## src/rtl/shift_add_multiplier16_if.sv

```systemverilog
// Request/result bundle for the sequential 16x16 shift-add multiplier.
interface shift_add_multiplier16_if;
  logic        start;
  logic [15:0] A;
  logic [15:0] B;
  logic        busy;
  logic        done;
  logic [31:0] P;

  // Requester side.
  modport master (output start, A, B, input busy, done, P);
  // Multiplier side.
  modport slave  (input start, A, B, output busy, done, P);
endinterface

```

## src/rtl/shift_add_multiplier16.sv

```systemverilog
// Sequential 16x16 unsigned multiplier built around a 16-bit ripple adder.
// One add-and-shift per clock, 16 iterations, then a one-cycle done pulse.
//
// state | meaning
// ------+-----------------------------------------------------------
// IDLE  | waiting for start; operands captured on acceptance
// RUN   | 16 add/shift iterations, busy high, P holds previous result
// DONE  | product registered on P, done high for one cycle

module rippleAdder16bit (
  input  logic [15:0] X,
  input  logic [15:0] Y,
  input  logic        Ci,
  output logic [15:0] S,
  output logic        Co
);
  logic [16:0] c;

  assign c[0] = Ci;

  // Chain of full adders; carry ripples from bit 0 to bit 15.
  for (genvar i = 0; i < 16; i++) begin : g_fa
    assign S[i]   = X[i] ^ Y[i] ^ c[i];
    assign c[i+1] = (X[i] & Y[i]) | (c[i] & (X[i] ^ Y[i]));
  end

  assign Co = c[16];
endmodule

module shift_add_multiplier16 (
  input  logic                     clk,
  input  logic                     rst_n,
  shift_add_multiplier16_if.slave  bus
);
  typedef enum logic [1:0] {
    IDLE = 2'd0,
    RUN  = 2'd1,
    DONE = 2'd2
  } state_t;

  state_t      state_q, state_d;
  logic [15:0] areg_q, areg_d;
  logic [15:0] acc_q, acc_d;
  logic [15:0] mreg_q, mreg_d;
  logic [4:0]  cnt_q, cnt_d;
  logic [31:0] p_q, p_d;

  logic [15:0] add_y;
  logic [15:0] add_s;
  logic        add_co;

  // Partial-product step: add the multiplicand when the current multiplier bit is set.
  assign add_y = mreg_q[0] ? areg_q : 16'h0000;

  rippleAdder16bit u_adder (
    .X  (acc_q),
    .Y  (add_y),
    .Ci (1'b0),
    .S  (add_s),
    .Co (add_co)
  );

  // Next-state and datapath update; the adder carry shifts into acc[15].
  always_comb begin
    state_d = state_q;
    areg_d  = areg_q;
    acc_d   = acc_q;
    mreg_d  = mreg_q;
    cnt_d   = cnt_q;
    p_d     = p_q;
    unique case (state_q)
      IDLE: begin
        if (bus.start) begin
          areg_d  = bus.A;
          acc_d   = 16'h0000;
          mreg_d  = bus.B;
          cnt_d   = 5'd0;
          state_d = RUN;
        end
      end
      RUN: begin
        acc_d  = {add_co, add_s[15:1]};
        mreg_d = {add_s[0], mreg_q[15:1]};
        cnt_d  = cnt_q + 5'd1;
        if (cnt_q == 5'd15) begin
          p_d     = {add_co, add_s[15:1], add_s[0], mreg_q[15:1]};
          state_d = DONE;
        end
      end
      DONE: begin
        state_d = IDLE;
      end
      default: begin
        state_d = IDLE;
      end
    endcase
  end

  // State and datapath registers with synchronous active-low reset.
  always_ff @(posedge clk) begin
    if (!rst_n) begin
      state_q <= IDLE;
      areg_q  <= 16'h0000;
      acc_q   <= 16'h0000;
      mreg_q  <= 16'h0000;
      cnt_q   <= 5'd0;
      p_q     <= 32'h0000_0000;
    end else begin
      state_q <= state_d;
      areg_q  <= areg_d;
      acc_q   <= acc_d;
      mreg_q  <= mreg_d;
      cnt_q   <= cnt_d;
      p_q     <= p_d;
    end
  end

  assign bus.busy = (state_q == RUN);
  assign bus.done = (state_q == DONE);
  assign bus.P    = p_q;
endmodule

```

## src/flat_wrapper.sv

```systemverilog
// flat-port wrapper written by rule: the top's interface ports become plain ports
module shift_add_multiplier16_flat 
  (clk, rst_n, bus_start, bus_A, bus_B, bus_busy, bus_done, bus_P);
  shift_add_multiplier16_if bus_i ();
  input  logic clk;
  input  logic rst_n;
  input wire logic [$bits(bus_i.start)-1:0] bus_start;
  input wire logic [$bits(bus_i.A)-1:0] bus_A;
  input wire logic [$bits(bus_i.B)-1:0] bus_B;
  output wire logic [$bits(bus_i.busy)-1:0] bus_busy;
  output wire logic [$bits(bus_i.done)-1:0] bus_done;
  output wire logic [$bits(bus_i.P)-1:0] bus_P;
  assign bus_i.start = bus_start;
  assign bus_i.A = bus_A;
  assign bus_i.B = bus_B;
  assign bus_busy = bus_i.busy;
  assign bus_done = bus_i.done;
  assign bus_P = bus_i.P;
  shift_add_multiplier16 u_core (.clk(clk), .rst_n(rst_n), .bus(bus_i));
endmodule
```

## config.mk

```make
export PLATFORM = asap7
export DESIGN_NAME = shift_add_multiplier16_flat
export DESIGN_NICKNAME = d
export VERILOG_FILES = /design/src/rtl/shift_add_multiplier16_if.sv /design/src/rtl/shift_add_multiplier16.sv /design/src/flat_wrapper.sv
export SDC_FILE = /design/constraint.sdc
export NUM_CORES = 1
export LEC_CHECK = 0
export BUFFER_PORTS_ARGS = -buffer_cell BUFx4_ASAP7_75t_R
export CORE_MARGIN = 1.2
export CORE_UTILIZATION = 62
export CORNER = TC
export CTS_CLUSTER_SIZE = 24
export DETAILED_ROUTE_END_ITERATION = 6
export PLACE_DENSITY = 0.93
export SETUP_SLACK_MARGIN = 15.0
export SLEW_MARGIN = 20
export SYNTH_ARGS = -nofsm -noshare
export SYNTH_HDL_FRONTEND = slang
export SYNTH_HIERARCHICAL = 1
export SYNTH_MINIMUM_KEEP_SIZE = 0
export SYNTH_SLANG_ARGS = --single-unit
```

## constraint.sdc

```tcl
# times in ps, capacitances in fF
create_clock -name clk -period 2460 [get_ports clk]
set_input_delay 615 -clock clk [delete_from_list [all_inputs] [get_ports clk]]
set_output_delay 615 -clock clk [all_outputs]
set_load 1 [all_outputs]
```

## asap7_excerpts/config.mk

```make
# From asap7/config.mk (excerpt)
# The design's config.mk overrides what is set with ?=.
export DONT_USE_CELLS          = *x1p*_ASAP7* *xp*_ASAP7*
export DONT_USE_CELLS          += SDF* ICG*
export MIN_ROUTING_LAYER       ?= M2
export MIN_CLK_ROUTING_LAYER   ?= M4
export MAX_ROUTING_LAYER       ?= M7
```

## asap7_excerpts/tech.lef

```lef
# From asap7/lef/asap7_tech_1x_201209.lef (excerpt)
LAYER M2
  TYPE ROUTING ;
  DIRECTION HORIZONTAL ;
  WIDTH 0.018 ;
  PITCH 0.045 0.036 ;
END M2
LAYER M3
  TYPE ROUTING ;
  DIRECTION VERTICAL ;
  PITCH 0.036 ;
  WIDTH 0.018 ;
END M3
LAYER M4
  TYPE ROUTING ;
  DIRECTION HORIZONTAL ;
  PITCH 0.048 ;
  WIDTH 0.024 ;
END M4
LAYER M5
  TYPE ROUTING ;
  DIRECTION VERTICAL ;
  PITCH 0.048 ;
  WIDTH 0.024 ;
END M5
LAYER M6
  TYPE ROUTING ;
  DIRECTION HORIZONTAL ;
  PITCH 0.064 ;
  WIDTH 0.032 ;
END M6
LAYER M7
  TYPE ROUTING ;
  DIRECTION VERTICAL ;
  PITCH 0.064 ;
  WIDTH 0.032 ;
  TYPE ROUTING ;
  DIRECTION VERTICAL ;
END M7
# From asap7/lef/asap7sc7p5t_28_R_1x_220121a.lef (excerpt)
SITE asap7sc7p5t
  CLASS CORE ;
  SIZE 0.054 BY 0.270 ;
END asap7sc7p5t
```

## asap7_excerpts/setRC.tcl

```tcl
# From asap7/setRC.tcl (excerpt)
# kohm/um and fF/um, for estimates until the routed wires are extracted.
set_layer_rc -layer M2 -resistance 4.62311E-02 -capacitance 1.84542E-01
set_layer_rc -layer M3 -resistance 3.63251E-02 -capacitance 1.53955E-01
set_layer_rc -layer M4 -resistance 2.03083E-02 -capacitance 1.89434E-01
set_layer_rc -layer M5 -resistance 1.93005E-02 -capacitance 1.71593E-01
set_layer_rc -layer M6 -resistance 1.18619E-02 -capacitance 1.76146E-01
set_layer_rc -layer M7 -resistance 1.25311E-02 -capacitance 1.47030E-01
set_wire_rc -signal -resistance 3.23151E-02 -capacitance 1.73323E-01
set_wire_rc -clock -resistance 5.13971E-02 -capacitance 1.44549E-01
```

## asap7_excerpts/cells.lib

```liberty
/* Parts of the Liberty data used for synthesis and timing (excerpt, values as in the source).
   Cells: for some kinds of gate, the type with the most total area after synthesis. Some cells of
   the worst setup path after synthesis are included. Some of that path's arcs have their delay
   table, with only the index points near the path's slews and loads. Where several tables fit an
   arc's edges, the slowest sets its delay; tables that set no delay on this path are left out. All
   files have the units and conditions of the first. Other cells, attributes and tables are omitted.
   */
/* asap7/lib/NLDM/asap7sc7p5t_AO_RVT_TT_nldm_211120.lib.gz */
library (asap7sc7p5t_AO_RVT_TT_nldm_211120) {
  delay_model : table_lookup;
  capacitive_load_unit (1,ff);
  leakage_power_unit : "1pW";
  time_unit : "1ps";
  voltage_unit : "1V";
  input_threshold_pct_fall : 50;
  input_threshold_pct_rise : 50;
  nom_temperature : 25;
  nom_voltage : 0.7;
  output_threshold_pct_fall : 50;
  output_threshold_pct_rise : 50;
  slew_lower_threshold_pct_fall : 10;
  slew_lower_threshold_pct_rise : 10;
  slew_upper_threshold_pct_fall : 90;
  slew_upper_threshold_pct_rise : 90;
  operating_conditions (PVT_0P7V_25C) {
    process : 1;
    temperature : 25;
    voltage : 0.7;
  }
  lu_table_template (delay_template_7x7_x1) {
    variable_1 : input_net_transition;
    variable_2 : total_output_net_capacitance;
  }
  cell (AO32x1_ASAP7_75t_R) {
    area : 0.11664;
    pin (Y) {
      direction : output;
      function : "(A1 * A2 * A3) + (B1 * B2)";
      max_capacitance : 46.08;
      timing () {
        related_pin : "A3";
        timing_sense : positive_unate;
        timing_type : combinational;
        when : "(A1 * A2 * B1 * !B2)";
        cell_rise (delay_template_7x7_x1) {
          index_1 ("5, 10, 20");
          index_2 ("0.72, 1.44");
          values ( \
            "23.019, 26.7841", \
            "24.0355, 27.7982", \
            "25.7983, 29.5538" \
          );
        }
      }
    }
    pin (A1) {
      direction : input;
      capacitance : 0.502399;
    }
    pin (A2) {
      direction : input;
      capacitance : 0.416872;
    }
    pin (A3) {
      direction : input;
      capacitance : 0.465327;
    }
    pin (B1) {
      direction : input;
      capacitance : 0.443051;
    }
    pin (B2) {
      direction : input;
      capacitance : 0.401133;
    }
  }
}
/* asap7/lib/NLDM/asap7sc7p5t_INVBUF_RVT_TT_nldm_220122.lib.gz */
library (asap7sc7p5t_INVBUF_RVT_TT_nldm_211120) {
  lu_table_template (delay_template_7x7_x1) {
    variable_1 : input_net_transition;
    variable_2 : total_output_net_capacitance;
  }
  cell (BUFx2_ASAP7_75t_R) {
    area : 0.0729;
    pin (Y) {
      direction : output;
      function : "A";
      max_capacitance : 92.16;
      timing () {
        related_pin : "A";
        timing_sense : positive_unate;
        timing_type : combinational;
        cell_rise (delay_template_7x7_x1) {
          index_1 ("5, 10, 20");
          index_2 ("5.76, 11.52, 23.04");
          values ( \
            "26.5415, 38.1179, 60.9729", \
            "28.3809, 39.8884, 62.7182", \
            "31.5351, 43.0399, 65.9169" \
          );
        }
      }
    }
    pin (A) {
      direction : input;
      capacitance : 0.534279;
    }
  }
  cell (INVx1_ASAP7_75t_R) {
    area : 0.04374;
    leakage_power () {
      value : 51.1588;
    }
    pin (Y) {
      direction : output;
      function : "!A";
      max_capacitance : 46.08;
    }
    pin (A) {
      direction : input;
      capacitance : 0.619928;
    }
  }
}
/* asap7/lib/NLDM/asap7sc7p5t_OA_RVT_TT_nldm_211120.lib.gz */
library (asap7sc7p5t_OA_RVT_TT_nldm_211120) {
  cell (OA21x2_ASAP7_75t_R) {
    area : 0.10206;
    leakage_power () {
      value : 177.822;
    }
    pin (Y) {
      direction : output;
      function : "(A1 * B) + (A2 * B)";
      max_capacitance : 92.16;
    }
    pin (A1) {
      direction : input;
      capacitance : 0.554684;
    }
    pin (A2) {
      direction : input;
      capacitance : 0.584891;
    }
    pin (B) {
      direction : input;
      capacitance : 0.572654;
    }
  }
}
/* asap7/lib/NLDM/asap7sc7p5t_SEQ_RVT_TT_nldm_220123.lib */
library (asap7sc7p5t_SEQ_RVT_TT_nldm_220123) {
  cell (DFFHQNx1_ASAP7_75t_R) {
    area : 0.2916;
    leakage_power () {
      value : 229.737;
    }
    pin (QN) {
      direction : output;
      function : "IQN";
      max_capacitance : 46.08;
    }
    pin (CLK) {
      direction : input;
      capacitance : 0.474736;
    }
    pin (D) {
      direction : input;
      capacitance : 0.558822;
    }
    ff (IQN,IQNN) {
      clocked_on : "CLK";
      next_state : "!D";
    }
  }
}
/* asap7/lib/NLDM/asap7sc7p5t_SIMPLE_RVT_TT_nldm_211120.lib.gz */
library (asap7sc7p5t_SIMPLE_RVT_TT_nldm_211120) {
  lu_table_template (delay_template_7x7_x1) {
    variable_1 : input_net_transition;
    variable_2 : total_output_net_capacitance;
  }
  cell (FAx1_ASAP7_75t_R) {
    area : 0.20412;
    leakage_power () {
      value : 212.189;
    }
    pin (CON) {
      direction : output;
      function : "(!A * !B) + (!A * !CI) + (!B * !CI)";
      max_capacitance : 46.08;
      timing () {
        related_pin : "B";
        timing_sense : negative_unate;
        timing_type : combinational;
        when : "(!A * CI)";
        cell_rise (delay_template_7x7_x1) {
          index_1 ("10, 20, 40");
          index_2 ("1.44, 2.88, 5.76");
          values ( \
            "27.8644, 39.2851, 61.7625", \
            "31.0582, 42.4856, 65.0766", \
            "37.3889, 48.8179, 71.462" \
          );
        }
      }
    }
    pin (SN) {
      direction : output;
      function : "(A * B * !CI) + (A * !B * CI) + (!A * B * CI) + (!A * !B * !CI)";
      max_capacitance : 46.08;
    }
    pin (A) {
      direction : input;
      capacitance : 1.82696;
    }
    pin (B) {
      direction : input;
      capacitance : 1.99671;
    }
    pin (CI) {
      direction : input;
      capacitance : 1.49446;
    }
  }
  cell (NOR2x1_ASAP7_75t_R) {
    area : 0.08748;
    pin (Y) {
      direction : output;
      function : "(!A * !B)";
      max_capacitance : 46.08;
      timing () {
        related_pin : "B";
        timing_sense : negative_unate;
        timing_type : combinational;
        cell_fall (delay_template_7x7_x1) {
          index_1 ("20, 40");
          index_2 ("0.72, 1.44, 2.88");
          values ( \
            "11.6821, 14.8341, 19.867", \
            "15.2783, 19.5744, 26.2043" \
          );
        }
      }
    }
    pin (A) {
      direction : input;
      capacitance : 1.00136;
    }
    pin (B) {
      direction : input;
      capacitance : 1.01718;
    }
  }
}
```

== After elaboration in Yosys (flattened, before gate mapping) ==
Index checks and enable logic that the tools add are counted.
Widths: inputs -> output; s select.

* Output and inout bits: 34
* Logic and storage cells: 105
* Register bits: 87
* Input port bits: 35

* Add/subtract/negate cells: 1
* Eq/ne operators: 5
* Reductions and logical operators: 6
* Multiplexer cells: 10
* Bitwise operators: 77

{| class="wikitable"
|+ Operators with widths
! operator !! count
|-
| $pmux 16 s2 || 2
|-
| $mux 16 || 3
|-
| $and 1x1->1 || 31
|-
| $xor 1x1->1 || 31
|-
| $or 1x1->1 || 15
|-
| $pmux 5 s2 || 1
|-
| $reduce_and 2->1 || 4
|-
| $add 5x1->5 const B || 1
|-
| $eq 5x4->1 const B || 1
|-
| $mux 5 || 1
|-
| $mux 2 || 2
|-
| $pmux 2 s2 || 1
|-
| $eq 2x1->1 const B || 1
|-
| $eq 2x2->1 const B || 1
|-
| $logic_not 2->1 || 1
|-
| $ne 2x1->1 const B || 1
|-
| $ne 2x2->1 const B || 1
|-
| $reduce_bool 2->1 || 1
|}

== Depth between registers and ports, before layout ==
* Depth in word-level cells: 33
* Mapped depth: 36
* Gate-level depth less buffers: 35

== Hierarchy ==
The synthesis kept the hierarchy.

{| class="wikitable"
|+ Modules (own cells, without submodules)
! module !! times used !! area an instance (um^2) !! seq. area each (um^2) !! cells each
|-
| shift_add_multiplier16 || 1 || 54.675 || 25.369 || 425
|-
| rippleAdder16bit || 1 || 5.599 || 0.000 || 48
|}

== Worst setup path before layout ==
Ideal clock, no wire load.

* Kind: register to register
* Start point: register u_core.mreg_q[0]
* End point: register u_core.acc_q[14]
* Path buffers: 1
* Library setup time: 17.2 ps
* Stages on the path, launching flop included: 37
* Arrival time: 841.7 ps
* Period minus slack after synthesis: 858.8 ps
* Required time: 2442.8 ps
* Setup slack: 1601.2 ps
* Cell sequence: DFFHQNx1 -> BUFx2 -> NOR2x1 -> FAx1 -> INVx3 -> FAx1 -> INVx3 -> FAx1 -> INVx3 -> FAx1 -> INVx3 -> FAx1 -> INVx3 -> FAx1 -> INVx3 -> FAx1 -> INVx3 -> FAx1 -> INVx3 -> FAx1 -> INVx3 -> FAx1 -> INVx3 -> FAx1 -> INVx3 -> FAx1 -> INVx3 -> FAx1 -> INVx3 -> FAx1 -> INVx3 -> FAx1 -> INVx3 -> FAx1 -> INVx3 -> AO32x1 -> AND2x2

* Word-level cells in the longest chain between the ends: 32
* Elaborated cells between the ends (all ways): 61
* Those cells by class: mux: 2; bitwise: 59

{| class="wikitable"
|+ Ends and longest elaborated chain
! what !! RTL line !! RTL
|-
| start: declaration || shift_add_multiplier16.sv:44 || <nowiki>logic [15:0] mreg_q, mreg_d;</nowiki>
|-
| start signal: assignment || shift_add_multiplier16.sv:112 || <nowiki>mreg_q <= mreg_d;</nowiki>
|-
| $mux 16 || shift_add_multiplier16.sv:53 || <nowiki>assign add_y = mreg_q[0] ? areg_q : 16'h0000;</nowiki>
|-
| net u_core.add_y[0] || shift_add_multiplier16.sv:48 || <nowiki>logic [15:0] add_y;</nowiki>
|-
| $and 1x1->1 (2 in series) || shift_add_multiplier16.sv:24 || <nowiki>assign c[i+1] = (X[i] & Y[i]) | (c[i] & (X[i] ^ Y[i]));</nowiki>
|-
| $or 1x1->1 || shift_add_multiplier16.sv:24 ||
|-
| $and 1x1->1 || shift_add_multiplier16.sv:24 ||
|-
| $or 1x1->1 || shift_add_multiplier16.sv:24 ||
|-
| $and 1x1->1 || shift_add_multiplier16.sv:24 ||
|-
| $or 1x1->1 || shift_add_multiplier16.sv:24 ||
|-
| [17 not listed] || n/a ||
|-
| $or 1x1->1 || shift_add_multiplier16.sv:24 ||
|-
| $and 1x1->1 || shift_add_multiplier16.sv:24 ||
|-
| $or 1x1->1 || shift_add_multiplier16.sv:24 ||
|-
| $and 1x1->1 || shift_add_multiplier16.sv:24 ||
|-
| $or 1x1->1 || shift_add_multiplier16.sv:24 ||
|-
| $xor 1x1->1 || shift_add_multiplier16.sv:23 || <nowiki>assign S[i] = X[i] ^ Y[i] ^ c[i];</nowiki>
|-
| net u_core.add_s[15] || shift_add_multiplier16.sv:49 || <nowiki>logic [15:0] add_s;</nowiki>
|-
| $pmux 16 s2 || shift_add_multiplier16.sv:71 || <nowiki>unique case (state_q)</nowiki>
|-
| end signal: assignment || shift_add_multiplier16.sv:104 || <nowiki>acc_q <= 16'h0000;</nowiki>
|-
| end signal: assignment || shift_add_multiplier16.sv:111 || <nowiki>acc_q <= acc_d;</nowiki>
|-
| end: declaration || shift_add_multiplier16.sv:43 || <nowiki>logic [15:0] acc_q, acc_d;</nowiki>
|}

The timed path passes the listed nets, and every way through them passes these cells.
A chain may end at the register's enable or synchronous reset.

== Final worst setup path ==
* Start point: register u_core.state_q[1]
* End point: output port bus_busy

* Word-level cells in the longest chain between the ends: 1

{| class="wikitable"
|+ Ends and longest elaborated chain
! what !! RTL line !! RTL
|-
| start: declaration || shift_add_multiplier16.sv:41 || <nowiki>state_t state_q, state_d;</nowiki>
|-
| start signal: assignment || shift_add_multiplier16.sv:109 || <nowiki>state_q <= state_d;</nowiki>
|-
| $eq 2x1->1 || shift_add_multiplier16.sv:118 || <nowiki>assign bus.busy = (state_q == RUN);</nowiki>
|-
| end: declaration || flat_wrapper.sv:10 || <nowiki>output wire logic [$bits(bus_i.busy)-1:0] bus_busy;</nowiki>
|}

Every way passes these cells.

== The excerpt's cells in the synthesized netlist ==
{| class="wikitable"
|+ Instances and area
! library cell !! count !! area (um^2)
|-
| DFFHQNx1 || 87 || 25.369
|-
| OA21x2 || 71 || 7.246
|-
| FAx1 || 16 || 3.266
|-
| INVx1 || 69 || 3.018
|-
| AO32x1 || 16 || 1.866
|-
| BUFx2 || 24 || 1.750
|-
| NOR2x1 || 18 || 1.575
|-
| other types (17) || 172 || 16.184
|-
| total || 473 || 60.274
|}

== Worst setup path after synthesis, arc by arc ==
Ideal clock, no wire load.

* Kind: register to register
* Launch clock arrival: 0.0 ps

{| class="wikitable"
|+ Arc by arc
! library cell !! pins !! transitions !! slew at the input (ps) !! fanout !! load (fF) !! arc delay (ps)
|-
| DFFHQNx1 || CLK to QN || rise to rise || 0.0 || 1 || 0.53 || 43.9
|-
| BUFx2 || A to Y || rise to rise || 16.1 || 8 || 7.63 || 34.0
|-
| NOR2x1 || B to Y || rise to fall || 37.0 || 1 || 2.00 || 21.3
|-
| FAx1 || B to CON || fall to rise || 22.9 || 1 || 1.77 || 34.6
|-
| INVx3 || A to Y || rise to fall || 51.1 || 1 || 1.49 || 11.9
|-
| FAx1 || CI to CON || fall to rise || 13.5 || 1 || 1.77 || 29.6
|-
| INVx3 || A to Y || rise to fall || 51.1 || 1 || 1.49 || 11.9
|-
| FAx1 || CI to CON || fall to rise || 13.5 || 1 || 1.77 || 29.6
|-
| INVx3 || A to Y || rise to fall || 51.1 || 1 || 1.49 || 11.9
|-
| FAx1 || CI to CON || fall to rise || 13.5 || 1 || 1.77 || 29.6
|-
| INVx3 || A to Y || rise to fall || 51.1 || 1 || 1.49 || 11.9
|-
| FAx1 || CI to CON || fall to rise || 13.5 || 1 || 1.77 || 29.6
|-
| [13 not listed] || n/a || n/a || n/a || n/a || n/a || n/a
|-
| FAx1 || CI to CON || fall to rise || 13.6 || 1 || 1.77 || 29.6
|-
| INVx3 || A to Y || rise to fall || 51.4 || 1 || 1.49 || 12.0
|-
| FAx1 || CI to CON || fall to rise || 13.6 || 1 || 1.77 || 29.6
|-
| INVx3 || A to Y || rise to fall || 51.4 || 1 || 1.49 || 12.0
|-
| FAx1 || CI to CON || fall to rise || 13.6 || 1 || 1.77 || 29.6
|-
| INVx3 || A to Y || rise to fall || 51.4 || 1 || 1.49 || 12.0
|-
| FAx1 || CI to CON || fall to rise || 13.6 || 1 || 1.77 || 29.6
|-
| INVx3 || A to Y || rise to fall || 51.4 || 1 || 1.49 || 12.0
|-
| FAx1 || CI to SN || fall to fall || 13.6 || 1 || 1.77 || 59.1
|-
| INVx3 || A to Y || fall to rise || 44.6 || 2 || 1.01 || 12.2
|-
| AO32x1 || A3 to Y || rise to rise || 13.8 || 1 || 0.53 || 23.7
|-
| AND2x2 || B to Y || rise to rise || 12.4 || 1 || 0.56 || 19.6
|}

* Arrival time: 841.7 ps
* Required time: 2442.8 ps
* Setup slack: 1601.2 ps

==> flow_summary.rst <==
.. list-table::
   :header-rows: 1

   * - Metric
     - Value
   * - I/O pin total
     - 69
   * - DRC violations left
     - 0
   * - Final critical-path required period
     - 1020 ps
   * - RSZ-0062 raised after global routing
     - no
   * - Clock-pin slew on the worst setup and hold paths
     - 43 ps
   * - Post-route clock period utilization
     - 0.415
   * - Final Net Count
     - 574
   * - Initial Utilization
     - 0.653
   * - Post-synthesis instance area
     - 60.3 µm²
   * - Sequential fraction of the synthesis area
     - 0.421
   * - Worst hold path class
     - register to register
   * - Largest cells by area after synthesis
     - DFFHQNx1_ASAP7_75t_R, OA21x2_ASAP7_75t_R, OA211x2_ASAP7_75t_R, FAx1_ASAP7_75t_R, INVx1_ASAP7_75t_R
   * - Inst Count DP
     - 582
   * - First-pass GRT wire length
     - 1.75 mm
   * - Via-per-instance ratio
     - 6.67
   * - Average cell area after synthesis
     - 0.127 µm²
   * - Pre-antenna DRT Iters
     - 4
   * - Number of register bits inferred by synthesis
     - 87
   * - Port buffer count
     - 68
   * - Adder-cell area share of the yosys netlist
     - 0.0542
   * - Final weighted congestion in routability-driven placement
     - 0.540
   * - Parity-gate share of the synthesized area counting xor and xnor cells
     - 0
   * - Most common library cells after synthesis
     - DFFHQNx1_ASAP7_75t_R, OA21x2_ASAP7_75t_R, INVx1_ASAP7_75t_R
   * - Clock tree from TritonCTS
     - built
   * - Detail Placement HPWL
     - 722 µm
   * - M4 layer wire length in the routed design
     - 88 µm
   * - Proportion of register bits with asynchronous set or reset after synthesis
     - 0
   * - Top FF cell, synth
     - DFFHQNx1_ASAP7_75t_R
   * - Number of max-slew violations in the final report
     - 0
   * - Core Rows
     - 35
   * - Cells resized by post-CTS repair
     - 0
   * - Placeable Area
     - 92.4 µm²
   * - Signed area change from the synthesized netlist to the final layout
     - 13.3%
   * - Power per cell area
     - 1210 mW/mm²
   * - Final setup violation count
     - 0
   * - Proportion of power drawn by combinational gates
     - 0.130
   * - Leakage power figure
     - 0.0685 µW
   * - Fin util
     - 0.739
   * - Number of endpoints with negative hold slack in the final report
     - 0
   * - Drt total wl
     - 1.03 mm
   * - GRT Total Usage
     - 0.0881
   * - Largest net degree at the start of global routing
     - 89
   * - Dominant cell by count in the synthesized netlist
     - DFFHQNx1_ASAP7_75t_R
   * - P_sw
     - 20.7 µW
   * - Combinational family with the most area after synthesis
     - compound AO/OA/AOI/OAI gates
   * - Clock tree skew after final layout
     - 8.34 ps
   * - Clock sink count
     - 87
   * - Finished Layout Cells
     - 598
   * - Synthesized netlist cell count
     - 473
   * - Total negative setup slack
     - 0 ps
   * - Syn nets
     - 524
   * - Max-slew headroom
     - 0.312
   * - Die width
     - 12.3 µm
   * - Insertion delay to the later sink of the worst-skew pair
     - 68 ps
   * - Mean routed wirelength per cell
     - 1.73 µm
   * - Height of the chip
     - 12.3 µm
   * - Post-synthesis simple-gate area fraction
     - 0.139
   * - Proportion of layout cells with a drive suffix above 1
     - 0.485
   * - Share of the synthesized area in compound gates (AO/OA/AOI/OAI)
     - 0.243
   * - Count of inserted antenna diode cells
     - 0
   * - Total number of yosys warnings
     - 34
   * - Buffer cell driving the clock tree root
     - BUFx2_ASAP7_75t_R
   * - Share of total power consumed by net switching
     - 0.251
   * - Power share of the sequential group
     - 0.539
   * - Cell type contributing the most total cell area after synthesis
     - DFFHQNx1_ASAP7_75t_R
   * - M3 routed wirelength
     - 515 µm
   * - Crit start category
     - register
   * - Die area
     - 150 µm²
   * - Worst setup path category
     - register to output pin
   * - Buffer depth of the longest clock path
     - 2
   * - Maximum fanout along the worst path
     - 24
   * - Highest routed metal layer
     - M5
   * - Count of distinct cell types in the synthesized netlist
     - 24
   * - Cts-stage hold buffer count
     - 0
   * - Remaining global-route overflow
     - 0
   * - Fraction of power consumed by the clock network
     - 0.331
   * - Number of routed nets with antenna violations
     - 0
   * - Cell internal pwr
     - 61.7 µW
   * - Cts bufs inserted
     - 9
   * - DP Worst Slack
     - 1482 ps
   * - Max frequency
     - 0.980 GHz
   * - Setup Fix Bufs, Post-CTS
     - 0
   * - Total power consumption of the routed design
     - 82.5 µW
   * - Req. time, crit path
     - 1845 ps
   * - Peak supply drop
     - 0.000424 V
   * - H-tree levels
     - 3
   * - Number of global-route vias before repair
     - 3919
   * - Endpoint class of the critical path
     - output pin
   * - Slew at the pin closest to its max-slew limit
     - 220 ps
   * - Worst-case setup margin in the final layout
     - 1440 ps
   * - Portion of synthesized cell area occupied by the leading cell type
     - 0.421
   * - Worst EP arrival
     - 405 ps
   * - Via count
     - 3986
   * - Count of maximum capacitance violations
     - 0
   * - Length of routed wiring on M2
     - 398 µm
   * - Detailed router's first-iteration violation count
     - 142
   * - Status
     - complete, no violations
==> flip-flops by register name, indices dropped and copies added, names as in the netlist <==
name	flops
u_core/bus.P	32
u_core/state_q	2
u_core/areg_q	16
u_core/cnt_q	5
u_core/mreg_q	16
u_core/acc_q	16
==> metal layers <==
| metal | vias to the layer above | GRT usage |
|---|---|---|
| M3 | 254 | 0.182 |
| M4 | 44 | 0.0229 |
| M7 | - | 0 |
| M6 | 0 | 0 |
| M1 | 1574 | - |
| M2 | 2114 | 0.197 |
| M5 | 0 | 0.0260 |
==> final cells by class <==
type,instances,area (µm²)
sequential,87,25.4
multi-input combinational,250,26.3
timing repair buffer,70,7.12
fill,445,24.1
tap,70,2.04
inverter,104,5.54
clock inverter,2,0.190
tie,1,0.0437
clock buffer,14,1.69
==> power groups by stage <==
| stage | Combinational (µW) | Sequential, µW | Clock [µW] |
|---|---|---|---|
| 5_1_grt | 11.3 | 44.6 | 28.4 |
| 3_3_place_gp | 10.5 | 46.3 | 0 |
| 3_5_place_dp | 10.7 | 46.4 | 0 |
| 6_report | 10.8 | 44.5 | 27.3 |
| 4_1_cts | 10.7 | 44.5 | 27.2 |
| 2_1_floorplan | 9.05 | 46.0 | 0 |
==> critical path: stages, from the launching register on <==
cell                  delay [ps]
DFFHQNx1_ASAP7_75t_R         122
NAND2x1_ASAP7_75t_R          105
INVx2_ASAP7_75t_R             60
BUFx4_ASAP7_75t_R             48
==> through the flow <==
stage | area [µm²] | hold WS, ps
after floorplan | 60.3 | 69.5
after global placement | 66.4 | 67.3
after detailed placement | 66.4 | 67.3
after CTS | 68.3 | 65.4
after global routing | 68.3 | 68.0
final | 68.3 | 65.3
==> cells in the final DEF (no fill, tap or decap), types with 2 or more instances in the layout <==
| master | instances |
|---|---|
| BUFx2_ASAP7_75t_R | 10 |
| OR4x1_ASAP7_75t_R | 3 |
| AND2x2_ASAP7_75t_R | 34 |
| DFFHQNx1_ASAP7_75t_R | 87 |
| INVx1_ASAP7_75t_R | 69 |
| AO21x1_ASAP7_75t_R | 20 |
| AND3x1_ASAP7_75t_R | 6 |
| OA21x2_ASAP7_75t_R | 71 |
| NOR2x1_ASAP7_75t_R | 18 |
| AO32x1_ASAP7_75t_R | 16 |
| BUFx4_ASAP7_75t_R | 68 |
| BUFx3_ASAP7_75t_R | 2 |
| FAx1_ASAP7_75t_R | 16 |
| BUFx10_ASAP7_75t_R | 2 |
| INVx3_ASAP7_75t_R | 34 |
| NAND2x1_ASAP7_75t_R | 31 |
| INVx2_ASAP7_75t_R | 2 |
| OA211x2_ASAP7_75t_R | 30 |
==> path summary, 6_finish.rpt <==
path	endpoint	slack, ps	startpoint	cells after the start
min reg2reg	u_core/bus.P[9]	65	u_core/bus.P[9]	2
min	u_core/bus.P[9]	65	u_core/bus.P[9]	2
max	bus_busy	1440	u_core/state_q[1]	3
max reg2reg	u_core/acc_q[14]	1475	u_core/mreg_q[0]	35
==> cells by family after synthesis <==
group | Yosys count
buf+inv | 135
fa+ha+maj | 16
simple gates | 95
compound gates | 139
flops | 87
other cells | 1
Note: power is estimated with default switching activity, not from simulation.
